===== config.mk =====
export PLATFORM = ihp-sg13g2
export DESIGN_NAME = ms_timer_scheduler
export DESIGN_NICKNAME = d
export VERILOG_FILES = /design/src/rtl/ms_timer_scheduler.sv
export SDC_FILE = /design/constraint.sdc
export NUM_CORES = 1
export LEC_CHECK = 0
export ABC_AREA = 1
export BUFFER_PORTS_ARGS = -buffer_cell sg13g2_buf_2
export CORE_UTILIZATION = 60
export DETAILED_ROUTE_END_ITERATION = 12
export GPL_TIMING_DRIVEN = 0
export PLACE_DENSITY = 0.86
export REMOVE_ABC_BUFFERS = 1
export SLEW_MARGIN = 30
export SYNTH_ARGS = -nofsm -noshare
export SYNTH_HDL_FRONTEND = slang
export SYNTH_SLANG_ARGS = --single-unit

===== constraint.sdc =====
create_clock -name clk -period 9.8 [get_ports clk]
set_input_delay 2.45 -clock clk [delete_from_list [all_inputs] [get_ports clk]]
set_output_delay 2.45 -clock clk [all_outputs]
set_load 0.02 [all_outputs]

===== src/rtl/ms_timer_scheduler.sv =====
// ms_timer_scheduler
//   One millisecond timebase shared by NUM_CH independent countdown channels.
//   A prescaler divides clk down to a one-cycle tick. After each tick a sweep
//   FSM visits every channel once, one channel per cycle, and pushes it
//   through a single shared decrementer. A channel expires during the sweep
//   of the D-th tick after its start.
//
//   Parameters
//     CLK_HZ   clk frequency in Hz
//     TICK_HZ  tick rate in Hz (DIV = CLK_HZ / TICK_HZ, requires 1 <= NUM_CH < DIV)
//     NUM_CH   number of timer channels
//     DUR_W    width of a channel duration, in ticks
//
//   Ports
//     clk      clock
//     rst      asynchronous, active-high reset
//     start    per-channel start strobe; loads dur and arms the channel
//     dur      flat duration bus, channel i on [i*DUR_W +: DUR_W]
//     cancel   per-channel abort strobe (no done pulse)
//     busy     channel armed and counting
//     done     one-cycle expiry pulse per channel (registered)
//     tick     one-cycle pulse at TICK_HZ
//     time_ms  free-running tick count since reset, wraps silently

module ms_timer_scheduler #(
  parameter int CLK_HZ  = 50_000_000,
  parameter int TICK_HZ = 1000,
  parameter int NUM_CH  = 4,
  parameter int DUR_W   = 16
) (
  input  logic                    clk,
  input  logic                    rst,
  input  logic [NUM_CH-1:0]       start,
  input  logic [NUM_CH*DUR_W-1:0] dur,
  input  logic [NUM_CH-1:0]       cancel,
  output logic [NUM_CH-1:0]       busy,
  output logic [NUM_CH-1:0]       done,
  output logic                    tick,
  output logic [31:0]             time_ms
);

  localparam int DIV = CLK_HZ / TICK_HZ;
  localparam int PW  = (DIV > 1) ? $clog2(DIV) : 1;
  localparam int IW  = (NUM_CH > 1) ? $clog2(NUM_CH) : 1;

  localparam logic [PW-1:0] PRESC_MAX = PW'(DIV - 1);
  localparam logic [IW-1:0] LAST_IDX  = IW'(NUM_CH - 1);

  typedef enum logic {
    S_IDLE,
    S_SWEEP
  } state_t;

  // ---------------------------------------------------------------------------
  // Prescaler, tick and free-running ms counter
  // ---------------------------------------------------------------------------
  logic [PW-1:0] presc;
  logic          presc_wrap;
  logic [31:0]   time_ms_q;

  assign presc_wrap = (presc == PRESC_MAX);
  assign time_ms    = time_ms_q;

  // NOTE: sequential state is written with non-blocking assignments only, so
  // every register samples the pre-edge value of every other register.
  always_ff @(posedge clk or posedge rst) begin
    if (rst) begin
      presc     <= '0;
      tick      <= 1'b0;
      time_ms_q <= '0;
    end else begin
      presc     <= presc_wrap ? '0 : presc + PW'(1);
      tick      <= presc_wrap;
      // Written every cycle (adding 0 between ticks); 2^32-1 rolls over to 0.
      time_ms_q <= time_ms_q + {31'd0, presc_wrap};
    end
  end

  // ---------------------------------------------------------------------------
  // Sweep FSM: state register / next-state logic / output decode
  // ---------------------------------------------------------------------------
  state_t        state_q, state_nxt;
  logic [IW-1:0] idx_q, idx_nxt;
  logic          visit_en;
  logic [IW-1:0] visit_idx;

  always_ff @(posedge clk or posedge rst) begin
    if (rst) begin
      state_q <= S_IDLE;
      idx_q   <= '0;
    end else begin
      state_q <= state_nxt;
      idx_q   <= idx_nxt;
    end
  end

  // NOTE: every combinational output gets a default before the case so no
  // path leaves it unassigned, which would otherwise infer a latch.
  always_comb begin
    state_nxt = state_q;
    idx_nxt   = idx_q;
    case (state_q)
      S_IDLE: begin
        if (tick) begin
          state_nxt = S_SWEEP;
          idx_nxt   = '0;
        end
      end
      S_SWEEP: begin
        if (idx_q == LAST_IDX) begin
          state_nxt = S_IDLE;
          idx_nxt   = '0;
        end else begin
          idx_nxt = idx_q + IW'(1);
        end
      end
      default: begin
        state_nxt = S_IDLE;
        idx_nxt   = '0;
      end
    endcase
  end

  always_comb begin
    visit_en  = (state_q == S_SWEEP);
    visit_idx = idx_q;
  end

  // ---------------------------------------------------------------------------
  // Channels: start > cancel > sweep decrement, evaluated per channel
  // ---------------------------------------------------------------------------
  logic [DUR_W-1:0] rem [NUM_CH];

  // NOTE: rem is a small flop array rather than a RAM, so it is cleared by
  // reset like any other register; a reset mid-count must leave no residue.
  always_ff @(posedge clk or posedge rst) begin
    if (rst) begin
      busy <= '0;
      done <= '0;
      for (int i = 0; i < NUM_CH; i++) begin
        rem[i] <= '0;
      end
    end else begin
      for (int i = 0; i < NUM_CH; i++) begin
        done[i] <= 1'b0;
        if (start[i]) begin
          if (dur[i*DUR_W +: DUR_W] != '0) begin
            rem[i]  <= dur[i*DUR_W +: DUR_W];
            busy[i] <= 1'b1;
          end else begin
            // Zero-length start expires immediately without ever going busy.
            rem[i]  <= '0;
            busy[i] <= 1'b0;
            done[i] <= 1'b1;
          end
        end else if (cancel[i]) begin
          rem[i]  <= '0;
          busy[i] <= 1'b0;
        end else if (visit_en && (visit_idx == IW'(i)) && busy[i]) begin
          // Last count goes straight to 0 so remaining can never underflow.
          if (rem[i] == DUR_W'(1)) begin
            rem[i]  <= '0;
            busy[i] <= 1'b0;
            done[i] <= 1'b1;
          end else begin
            rem[i] <= rem[i] - DUR_W'(1);
          end
        end
      end
    end
  end

endmodule


==> impl_metrics.csv, run 1 <==
group,metric,value,unit
timing,drv_slew,0,
global_route,gr-usage-metal3,16.7,%
cells_and_area,antenna_cells,0,
synthesis,synth_top_area_cell,"dfrbpq_1",
global_route,antenna_found_initial,0,
min_path,holdCritStartpoint,"presc[1]$_DFF_PP0_",
cells_and_area,syn_to_final_growth,23.9,%
worst_setup_path,arrival,4.11,ns
timing,max_slew_margin,83.9,%
place,place_ws,5.58,ns
cells_and_area,fill_cells,786,
power,power,1.49,mW
min_path,hold_path.class,"reg -> reg",
global_route,grtUsagemetal2,27.7,%
global_route,grt_pass1_vias,6311,
power,irDropWorstVdd,1.59,mV
synthesis,syn_inst,801,
cts,hold_buffers,0,
die,die_w,176,microns
outcome,status,"finished with violations",
place,port-buffer-count,114,
die,num_rows,36,
worst_setup_path,crit_path_start_kind,"input pin",
cells_and_area,drive_gt1_share,17.2,%
timing,setup_viol,0,
drt,wl_metal4,1160,microns
cells_and_area,seqCellArea,6070,sq um
outcome,failed_checks,"fanout limit",
timing,finalSetupTns,0,ns
power,powerDensity,101,nW/um^2
worst_setup_path,required,10.03,ns
timing,fmax,258,MHz
synthesis,yosys.area.top_type_share,51.2,%
cts,post-cts-setup-buffers,0,
cts,root_buffer,"buf_8",
global_route,top_usage_layer,"Metal2",
global_route,grt_max_degree,17,
power,pwr-share-comb,5.9,%
cts,cts_sinks,124,
place,gp_congestion,0.533,
timing,finalClockSkew,0.00537,ns
synthesis,synthTopCellsByArea,"dfrbpq_1 (51%), a22oi_1 (5.8%), nor2_1 (5.7%)",
global_route,track_usage,10.8,%
cells_and_area,layout.nets,1078,
cts,cts_tree,"built",
power,switchingPower,0.260,mW
die,coreArea,19100,sq um
timing,layout_setup_ws,5.92,ns
cts,cts_buffers,49,
timing,hold_viol,0,
drt,first_pass_iters,5,
timing,finalCritPeriodShare,39.6,%
cts,cts-resized-gates,0,
die,ios,115,
worst_setup_path,crit_fanout,8,
cts,htree_levels,5,
power,leakage,385,nW
worst_setup_path,worstSetupPathType,"in -> reg",
worst_setup_path,end_kind,"register",
power,intPower,1.23,mW
synthesis,synthFlopType,"dfrbpq_1",
place,dpl.hpwl,18300,microns
drt,ant_nets,0,
synthesis,yosysMostFrequentCell,"dfrbpq_1",
die,fp.dieArea,30800,sq um
power,sw_frac_of_total,17.4,%
timing,rsz0062_at_grt,"false",
global_route,grt_util_metal4,0.0880,%
die,start_util,62.2,%
power,p_seq_share,48.7,%
timing,drv_fanout,1,
synthesis,netlist_area,11900,sq um
power,clkPwrFrac,45.4,%
synthesis,seq_area_frac_synth,51.2,%
worst_setup_path,crit_start,"start[1]",
run,max_cap_viol_count,0,
timing,finalCriticalPeriod,3.88,ns
die,die_y,176,microns
timing,worstMarginPinSlew,0.405,ns
drt,wl,24800,microns
drt,avgRoutedWirePerCell,24.6,microns
synthesis,ys_ff_latch,124,
drt,vias,6341,
worst_setup_path,r2r_start,"presc[0]$_DFF_PP0_",
drt,viasPerCell,6.30,
drt,wl_metal2,12600,microns
global_route,grt_pass1_wl,39600,microns
synthesis,synth_common_cells,"dfrbpq_1 (124), inv_1 (117), nor2_1 (93)",
synthesis,synthDistinctLibCells,24,
synthesis,synth_area_per_cell,14.8,sq um
global_route,overflow,0,
die,tap_cells,0,
cells_and_area,multi_input_area,4940,sq um
synthesis,yosysWarnings,1,
cts,path_clk_slew,0.02,ns
cts,clk_path_buf_depth,3,
drt,post-route-drc-count,0,
drt,wl_metal3,11000,microns
cts,clock_latency,0.36,ns
drt,drtIter0Drc,437,
critical path: stages:
cell,delay (ns)
buf_2,0.05
buf_1,0.10
buf_1,0.15
nor2_1,0.08
buf_1,0.14
buf_1,0.20
nand2_1,0.20
inv_1,0.06
buf_1,0.11
buf_1,0.19
buf_1,0.20
a21oi_1,0.08
a22oi_1,0.09
worst paths after layout:
kind,to,slack [ns],cells past startpoint
worst min register to register,presc[1]$_DFF_PP0_,0.29,1
worst min-delay path,presc[1]$_DFF_PP0_,0.29,1
max in group asynchronous,presc[6]$_DFF_PP0_,6.53,6
min in group asynchronous,rem[5]$_DFFE_PP0P_,2.56,3
worst max register to register,time_ms[31]$_DFF_PP0_,7.10,12
worst max-delay path,rem[40]$_DFFE_PP0P_,5.92,13
state kept, by name, indices dropped and copies added, names as in the netlist:
| signal | count |
|---|---|
| busy | 4 |
| done | 4 |
| idx_q | 2 |
| presc | 16 |
| rem | 64 |
| state_q | 1 |
| tick | 1 |
| time_ms | 32 |
power by group through the flow:
stage | sequential (mW) | combinational, mW | clock, mW
2_1_floorplan | 0.731 | 0.0504 | 0
3_3_place_gp | 0.735 | 0.0767 | 0
4_1_cts | 0.725 | 0.0868 | 0.680
6_report | 0.725 | 0.0881 | 0.676
3_5_place_dp | 0.729 | 0.0856 | 0
5_1_grt | 0.727 | 0.0982 | 0.710
cell families after synthesis:
group | Yosys count | synth area share, %
xor gates and xnor gates | 35 | 4.29
and+or+nand+nor | 311 | 22.2
AOI/OAI and AO/OA | 186 | 15.2
DFF | 124 | 51.2
buffers and inverters | 145 | 7.09
metrics by stage:
step | cell area [sq um] | hold WS, ns | util (%) | instances
final | 14700 | 0.285 | 77.0 | 1006
after detailed placement | 13200 | 0.277 | 69.0 | 953
after global placement | 12700 | 0.269 | 66.6 | 889
after floorplan | 11700 | 0.258 | - | 775
after CTS | 14700 | 0.284 | 77.0 | 1006
after global routing | 14700 | 0.305 | 77.0 | 1006
metal layers:
metal | vias to the layer above | part of all wire, %
Metal5 | - | 0
Metal1 | 3227 | -
Metal2 | 2882 | 51
Metal3 | 232 | 45
Metal4 | 0 | 4.7
area by class of cell:
cell class	instances	share of cell area, %
flip-flops and latches	124	41.3
multi-input cells	532	33.6
clock buffers	49	10.2
repair buffers	178	10.2
inverters	119	4.43
clock inverters	4	0.148
cells in the final DEF, fill, tap and decap left out, types with 4 or more instances in the layout:
cell        n
o21ai_1    68
nand4_1    15
buf_1      64
buf_2     114
buf_16     16
nand2b_1    9
inv_1     121
nand2_1    83
and2_1      5
xor2_1     11
a22oi_1    63
nor2_1     93
nor3_1     15
nor3_2      4
buf_8      33
nand3_1    38
nor2b_1    12
nor4_1     31
xnor2_1    24
dfrbpq_1  124
a21oi_1    54
(Power assumes the default switching activity.)
==> run 2: changes to the inputs <==
--- a/config.mk
+++ b/config.mk
@@ -7,10 +7,10 @@
 export LEC_CHECK = 0
 export ABC_AREA = 1
 export BUFFER_PORTS_ARGS = -buffer_cell sg13g2_buf_2
-export CORE_UTILIZATION = 60
+export CORE_UTILIZATION = 51
 export DETAILED_ROUTE_END_ITERATION = 12
 export GPL_TIMING_DRIVEN = 0
-export PLACE_DENSITY = 0.86
+export PLACE_DENSITY = 0.78
 export REMOVE_ABC_BUFFERS = 1
 export SLEW_MARGIN = 30
 export SYNTH_ARGS = -nofsm -noshare
==> constraint.sdc (replaced) <==
create_clock -name clk -period 3.5 [get_ports clk]
set_input_delay 0.875 -clock clk [delete_from_list [all_inputs] [get_ports clk]]
set_output_delay 0.875 -clock clk [all_outputs]
set_load 0.02 [all_outputs]
==> impl_metrics.csv, run 2 (same netlist as run 1, synthesis figures left out) <==
group,metric,value,unit
global_route,grt_max_degree,17,
place,gp_congestion,0.541,
die,start_util,52.9,%
worst_setup_path,crit_path_start_kind,"register",
global_route,track_usage,9.08,%
run,max_cap_viol_count,0,
drt,first_pass_iters,6,
die,ios,115,
place,dpl.hpwl,18000,microns
drt,wl_metal2,12700,microns
cells_and_area,syn_to_final_growth,24.0,%
drt,wl_metal3,10500,microns
cells_and_area,drive_gt1_share,17.2,%
global_route,grt_pass1_wl,38200,microns
timing,finalCriticalPeriod,2.60,ns
global_route,antenna_found_initial,0,
cells_and_area,top_register,"rem",
timing,setup_viol,0,
timing,rsz0062_at_grt,"false",
drt,drtIter0Drc,382,
place,port-buffer-count,114,
drt,post-route-drc-count,0,
worst_setup_path,required,3.74,ns
cts,root_buffer,"buf_8",
timing,layout_setup_ws,0.896,ns
die,num_rows,39,
cts,hold_buffers,0,
drt,highest_layer,"Metal4",
drt,avgRoutedWirePerCell,23.5,microns
drt,viasPerCell,6.08,
timing,drv_fanout,1,
worst_setup_path,worstRegToRegCells,12,
cells_and_area,largest_register_ffs,64,
die,tap_cells,0,
cts,path_clk_slew,0.02,ns
cells_and_area,layout.nets,1079,
cts,cts_sinks,124,
drt,wl_metal4,543,microns
cts,post-cts-setup-buffers,0,
global_route,overflow,0,
die,coreArea,22400,sq um
cells_and_area,multi_input_area,4940,sq um
worst_setup_path,arrival,2.84,ns
drt,vias,6122,
timing,finalClockSkew,0.0113,ns
outcome,status,"finished with violations",
min_path,hold_path.class,"reg -> reg",
worst_setup_path,end_kind,"register",
die,die_w,187,microns
power,leakage,580,nW
worst_setup_path,r2r_start,"presc[0]$_DFF_PP0_",
cells_and_area,seqCellArea,6070,sq um
power,powerDensity,283,nW/um^2
timing,worstMarginPinSlew,0.398,ns
worst_setup_path,r2r_end,"time_ms[25]$_DFF_PP0_",
worst_setup_path,r2r_slack,0.90,ns
outcome,failed_checks,"fanout limit",
cells_and_area,antenna_cells,0,
cts,clock_latency,0.37,ns
place,place_ws,0.846,ns
cells_and_area,fill_cells,1109,
cells_and_area,final_cell_mix,"dfrbpq_1 (124), inv_1 (121), buf_2 (114)",
cts,cts_tree,"built",
timing,hold_viol,0,
cells_and_area,final_util,65.5,%
min_path,holdCritStartpoint,"presc[0]$_DFF_PP0_",
worst_setup_path,crit_fanout,5,
cts,htree_levels,5,
cts,cts_buffers,49,
timing,finalCritPeriodShare,74.4,%
min_path,min_path_cells,1,
timing,drv_slew,0,
die,fp.dieArea,35100,sq um
timing,max_slew_margin,84.1,%
global_route,grt_pass1_vias,6159,
timing,fmax,384,MHz
cts,clk_path_buf_depth,3,
die,die_y,187,microns
drt,ant_nets,0,
worst_setup_path,worstSetupPathType,"reg -> reg",
drt,wl,23700,microns
timing,hold_ws,0.277,ns
min_path,hold_end,"presc[0]$_DFF_PP0_",
cts,cts-resized-gates,0,
power,irDropWorstVdd,3.71,mV
cells_and_area,layout_commonest_cell,"dfrbpq_1",
run 2: cell types whose count changed in the layout (fill, tap and decap cells not counted):
cell,before,now
buf_1,64,65
run 2: critical path, stage by stage (launching register included):
cell and delay (ns):
dfrbpq_1 0.21, nand2_2 0.08, nor3_2 0.14, nand2_2 0.07
nor2_2 0.13, nand4_1 0.24, nor3_2 0.19, nand4_1 0.39
nor3_2 0.27, nand4_1 0.30, nor2_1 0.19, nand2_1 0.13
xnor2_1 0.14
run 2: per-stage QoR:
stage	instances	area, sq um	setup TNS [ns]	power [mW]
floorplan	775	11700	0	2.19
global placement	889	12700	-64.75	2.27
detailed placement	954	13200	0	2.28
CTS	1007	14700	0	4.18
global route	1007	14700	0	4.29
finish	1007	14700	0	4.17
run 2: how the worst max path moves through the flow:
stage	startpoint	to	slack (ns)	cells past startpoint
CTS	presc[0]$_DFF_PP0_	time_ms[30]$_DFF_PP0_	0.84	12
detailed placement	presc[0]$_DFF_PP0_	time_ms[30]$_DFF_PP0_	0.85	12
global route	presc[0]$_DFF_PP0_	time_ms[25]$_DFF_PP0_	0.53	12
finish	presc[0]$_DFF_PP0_	time_ms[25]$_DFF_PP0_	0.90	12
global placement	rst	rem[8]$_DFFE_PP0P_	-0.56	2
floorplan	rst	busy[0]$_DFFE_PP0P_	0.29	1
run 2: power breakdown:
group          switching [mW]  internal, mW  total, mW
Combinational           0.153        0.0913      0.244
Clock                   0.538          1.36       1.89
Sequential             0.0320          2.00       2.03
run 2: area by class of cell:
type	instances	area share, %
clock buffers	49	10.2
clock inverters	4	0.148
multi-input cells	532	33.6
repair buffers	179	10.2
inverters	119	4.43
flip-flops and latches	124	41.3
run 2: layer usage:
metal,global-route usage [%],up-vias
Metal1,-,3227
Metal2,23.0,2767
Metal3,14.2,128
Metal4,0.0879,0
Metal5,0,-
==> run 3: changes to the inputs <==
==> constraint.sdc (replaced) <==
create_clock -name clk -period 2.2 [get_ports clk]
set_input_delay 0.55 -clock clk [delete_from_list [all_inputs] [get_ports clk]]
set_output_delay 0.55 -clock clk [all_outputs]
set_load 0.02 [all_outputs]
==> impl_metrics.csv, run 3 (same netlist as run 1, synthesis figures left out) <==
group,metric,value,unit
outcome,status,"finished with violations",
outcome,failed_checks,"fanout limit",
drt,vias,6225,
global_route,track_usage,9.17,%
cells_and_area,antenna_cells,0,
worst_setup_path,end_kind,"register",
timing,finalCriticalPeriod,2.16,ns
cts,hold_buffers,0,
cells_and_area,layout_commonest_cell,"dfrbpq_1",
timing,setup_viol,0,
cts,root_buffer,"buf_8",
global_route,grt_pass1_vias,6177,
drt,first_pass_iters,6,
power,irDropWorstVdd,10.7,mV
die,num_rows,39,
place,post_dp_cell_area,13200,sq um
min_path,hold_path.class,"reg -> reg",
worst_setup_path,worstSetupPathType,"reg -> reg",
die,fp.dieArea,35100,sq um
cells_and_area,largest_register_ffs,64,
die,die_y,187,microns
die,start_util,52.9,%
global_route,antenna_found_initial,0,
drt,post-route-drc-count,0,
worst_setup_path,crit_path_start_kind,"register",
run,max_cap_viol_count,0,
timing,finalCritPeriodShare,98.3,%
cells_and_area,fill_cells,1092,
timing,max_slew_margin,86.7,%
worst_setup_path,crit_fanout,5,
power,powerDensity,446,nW/um^2
cts,cts_buffers,49,
cts,htree_levels,5,
global_route,gr-usage-metal3,14.2,%
power,power,6.63,mW
drt,wl,24300,microns
global_route,overflow,0,
timing,finalClockSkew,0.0111,ns
global_route,grt_max_degree,17,
cells_and_area,top_register,"rem",
drt,avgRoutedWirePerCell,23.7,microns
place,dpl.hpwl,18000,microns
timing,worstMarginPinSlew,0.333,ns
cells_and_area,syn_to_final_growth,25.5,%
drt,drtIter0Drc,367,
cts,clk_path_buf_depth,3,
die,ios,115,
place,gp_congestion,0.541,
cts,path_clk_slew,0.02,ns
drt,viasPerCell,6.07,
worst_setup_path,required,2.44,ns
timing,fmax,463,MHz
place,port-buffer-count,114,
cells_and_area,drive_gt1_share,17.8,%
drt,ant_nets,0,
cts,cts_tree,"built",
cts,clock_latency,0.37,ns
power,leakage,571,nW
die,die_w,187,microns
timing,hold_viol,0,
global_route,top_usage_layer,"Metal2",
timing,drv_slew,0,
global_route,grtUsagemetal2,23.4,%
global_route,grt_pass1_wl,38500,microns
die,tap_cells,0,
timing,drv_fanout,1,
worst_setup_path,arrival,2.40,ns
cells_and_area,layout.nets,1097,
cts,cts_sinks,124,
cells_and_area,final_cell_mix,"dfrbpq_1 (123), inv_1 (121), buf_2 (115)",
global_route,grt_util_metal4,0.0754,%
cells_and_area,fin_area,14900,sq um
die,coreArea,22400,sq um
## run 3: cell types whose count changed in the layout (fill, tap and decap cells not counted), moves of 2 or more
cell and change:
buf_1 +15, buf_4 +2, nor3_1 -2, nor3_2 +2
## run 3: critical path, stage by stage (launching register included)
cell and delay [ns]:
dfrbpq_1 0.20, nand2_2 0.08, nor3_2 0.16, nand2_2 0.07, nor2_2 0.10, nand4_1 0.19, nor3_2 0.14, nand4_1 0.14
buf_4 0.12, nor3_2 0.17, nand4_1 0.14, buf_4 0.12, nor3_2 0.13, nand3_1 0.13, xnor2_1 0.14
## run 3: metal layers
metal,vias to the layer above,routed length [microns]
Metal1,3265,-
Metal2,2826,13100
Metal3,134,10600
Metal4,0,615
Metal5,-,0
## run 3: final timing paths
kind	start	end	slack (ns)	cells after the start
min reg2reg	presc[0]$_DFF_PP0_	presc[0]$_DFF_PP0_	0.26	1
min	presc[0]$_DFF_PP0_	presc[0]$_DFF_PP0_	0.26	1
max reg2reg	presc[1]$_DFF_PP0_	time_ms[30]$_DFF_PP0_	0.04	14
max	presc[1]$_DFF_PP0_	time_ms[30]$_DFF_PP0_	0.04	14
min in group asynchronous	rst	rem[52]$_DFFE_PP0P_	0.70	4
max in group asynchronous	rst	rem[53]$_DFFE_PP0P_	0.88	6
## run 3: metrics by stage
| step | TNS (ns) | setup slack (ns) | hold WS [ns] | instances | utilization, % |
|---|---|---|---|---|---|
| 4_1_cts | 0 | 0.0149 | 0.281 | 1012 | 65.8 |
| 3_5_place_dp | -3.45 | -0.454 | 0.274 | 954 | 58.7 |
| 5_1_grt | -0.207 | -0.0976 | 0.270 | 1025 | 66.3 |
| 3_3_place_gp | -201.01 | -1.54 | 0.268 | 889 | 56.6 |
| 2_1_floorplan | -84.33 | -0.680 | 0.258 | 775 | - |
| 6_report | 0 | 0.0383 | 0.257 | 1025 | 66.3 |
## run 3: repair_timing
action	in CTS	in global routing
gates resized for setup	0	7
pin swaps	4	10
setup endpoints to repair	12	12
setup buffers	5	13
gates cloned	0	0
## run 3: area by class of cell
| type | instances | area [sq um] | share of cell area [%] |
|---|---|---|---|
| flip-flops and latches | 124 | 6080 | 40.8 |
| inverters | 119 | 651 | 4.38 |
| clock inverters | 4 | 21.8 | 0.146 |
| multi-input cells | 532 | 4980 | 33.4 |
| clock buffers | 49 | 1500 | 10.1 |
| repair buffers | 197 | 1650 | 11.1 |
## run 3: report_power, final
group,switching [mW],internal (mW)
sequential,0.0511,3.18
clock,0.856,2.16
combinational,0.243,0.145
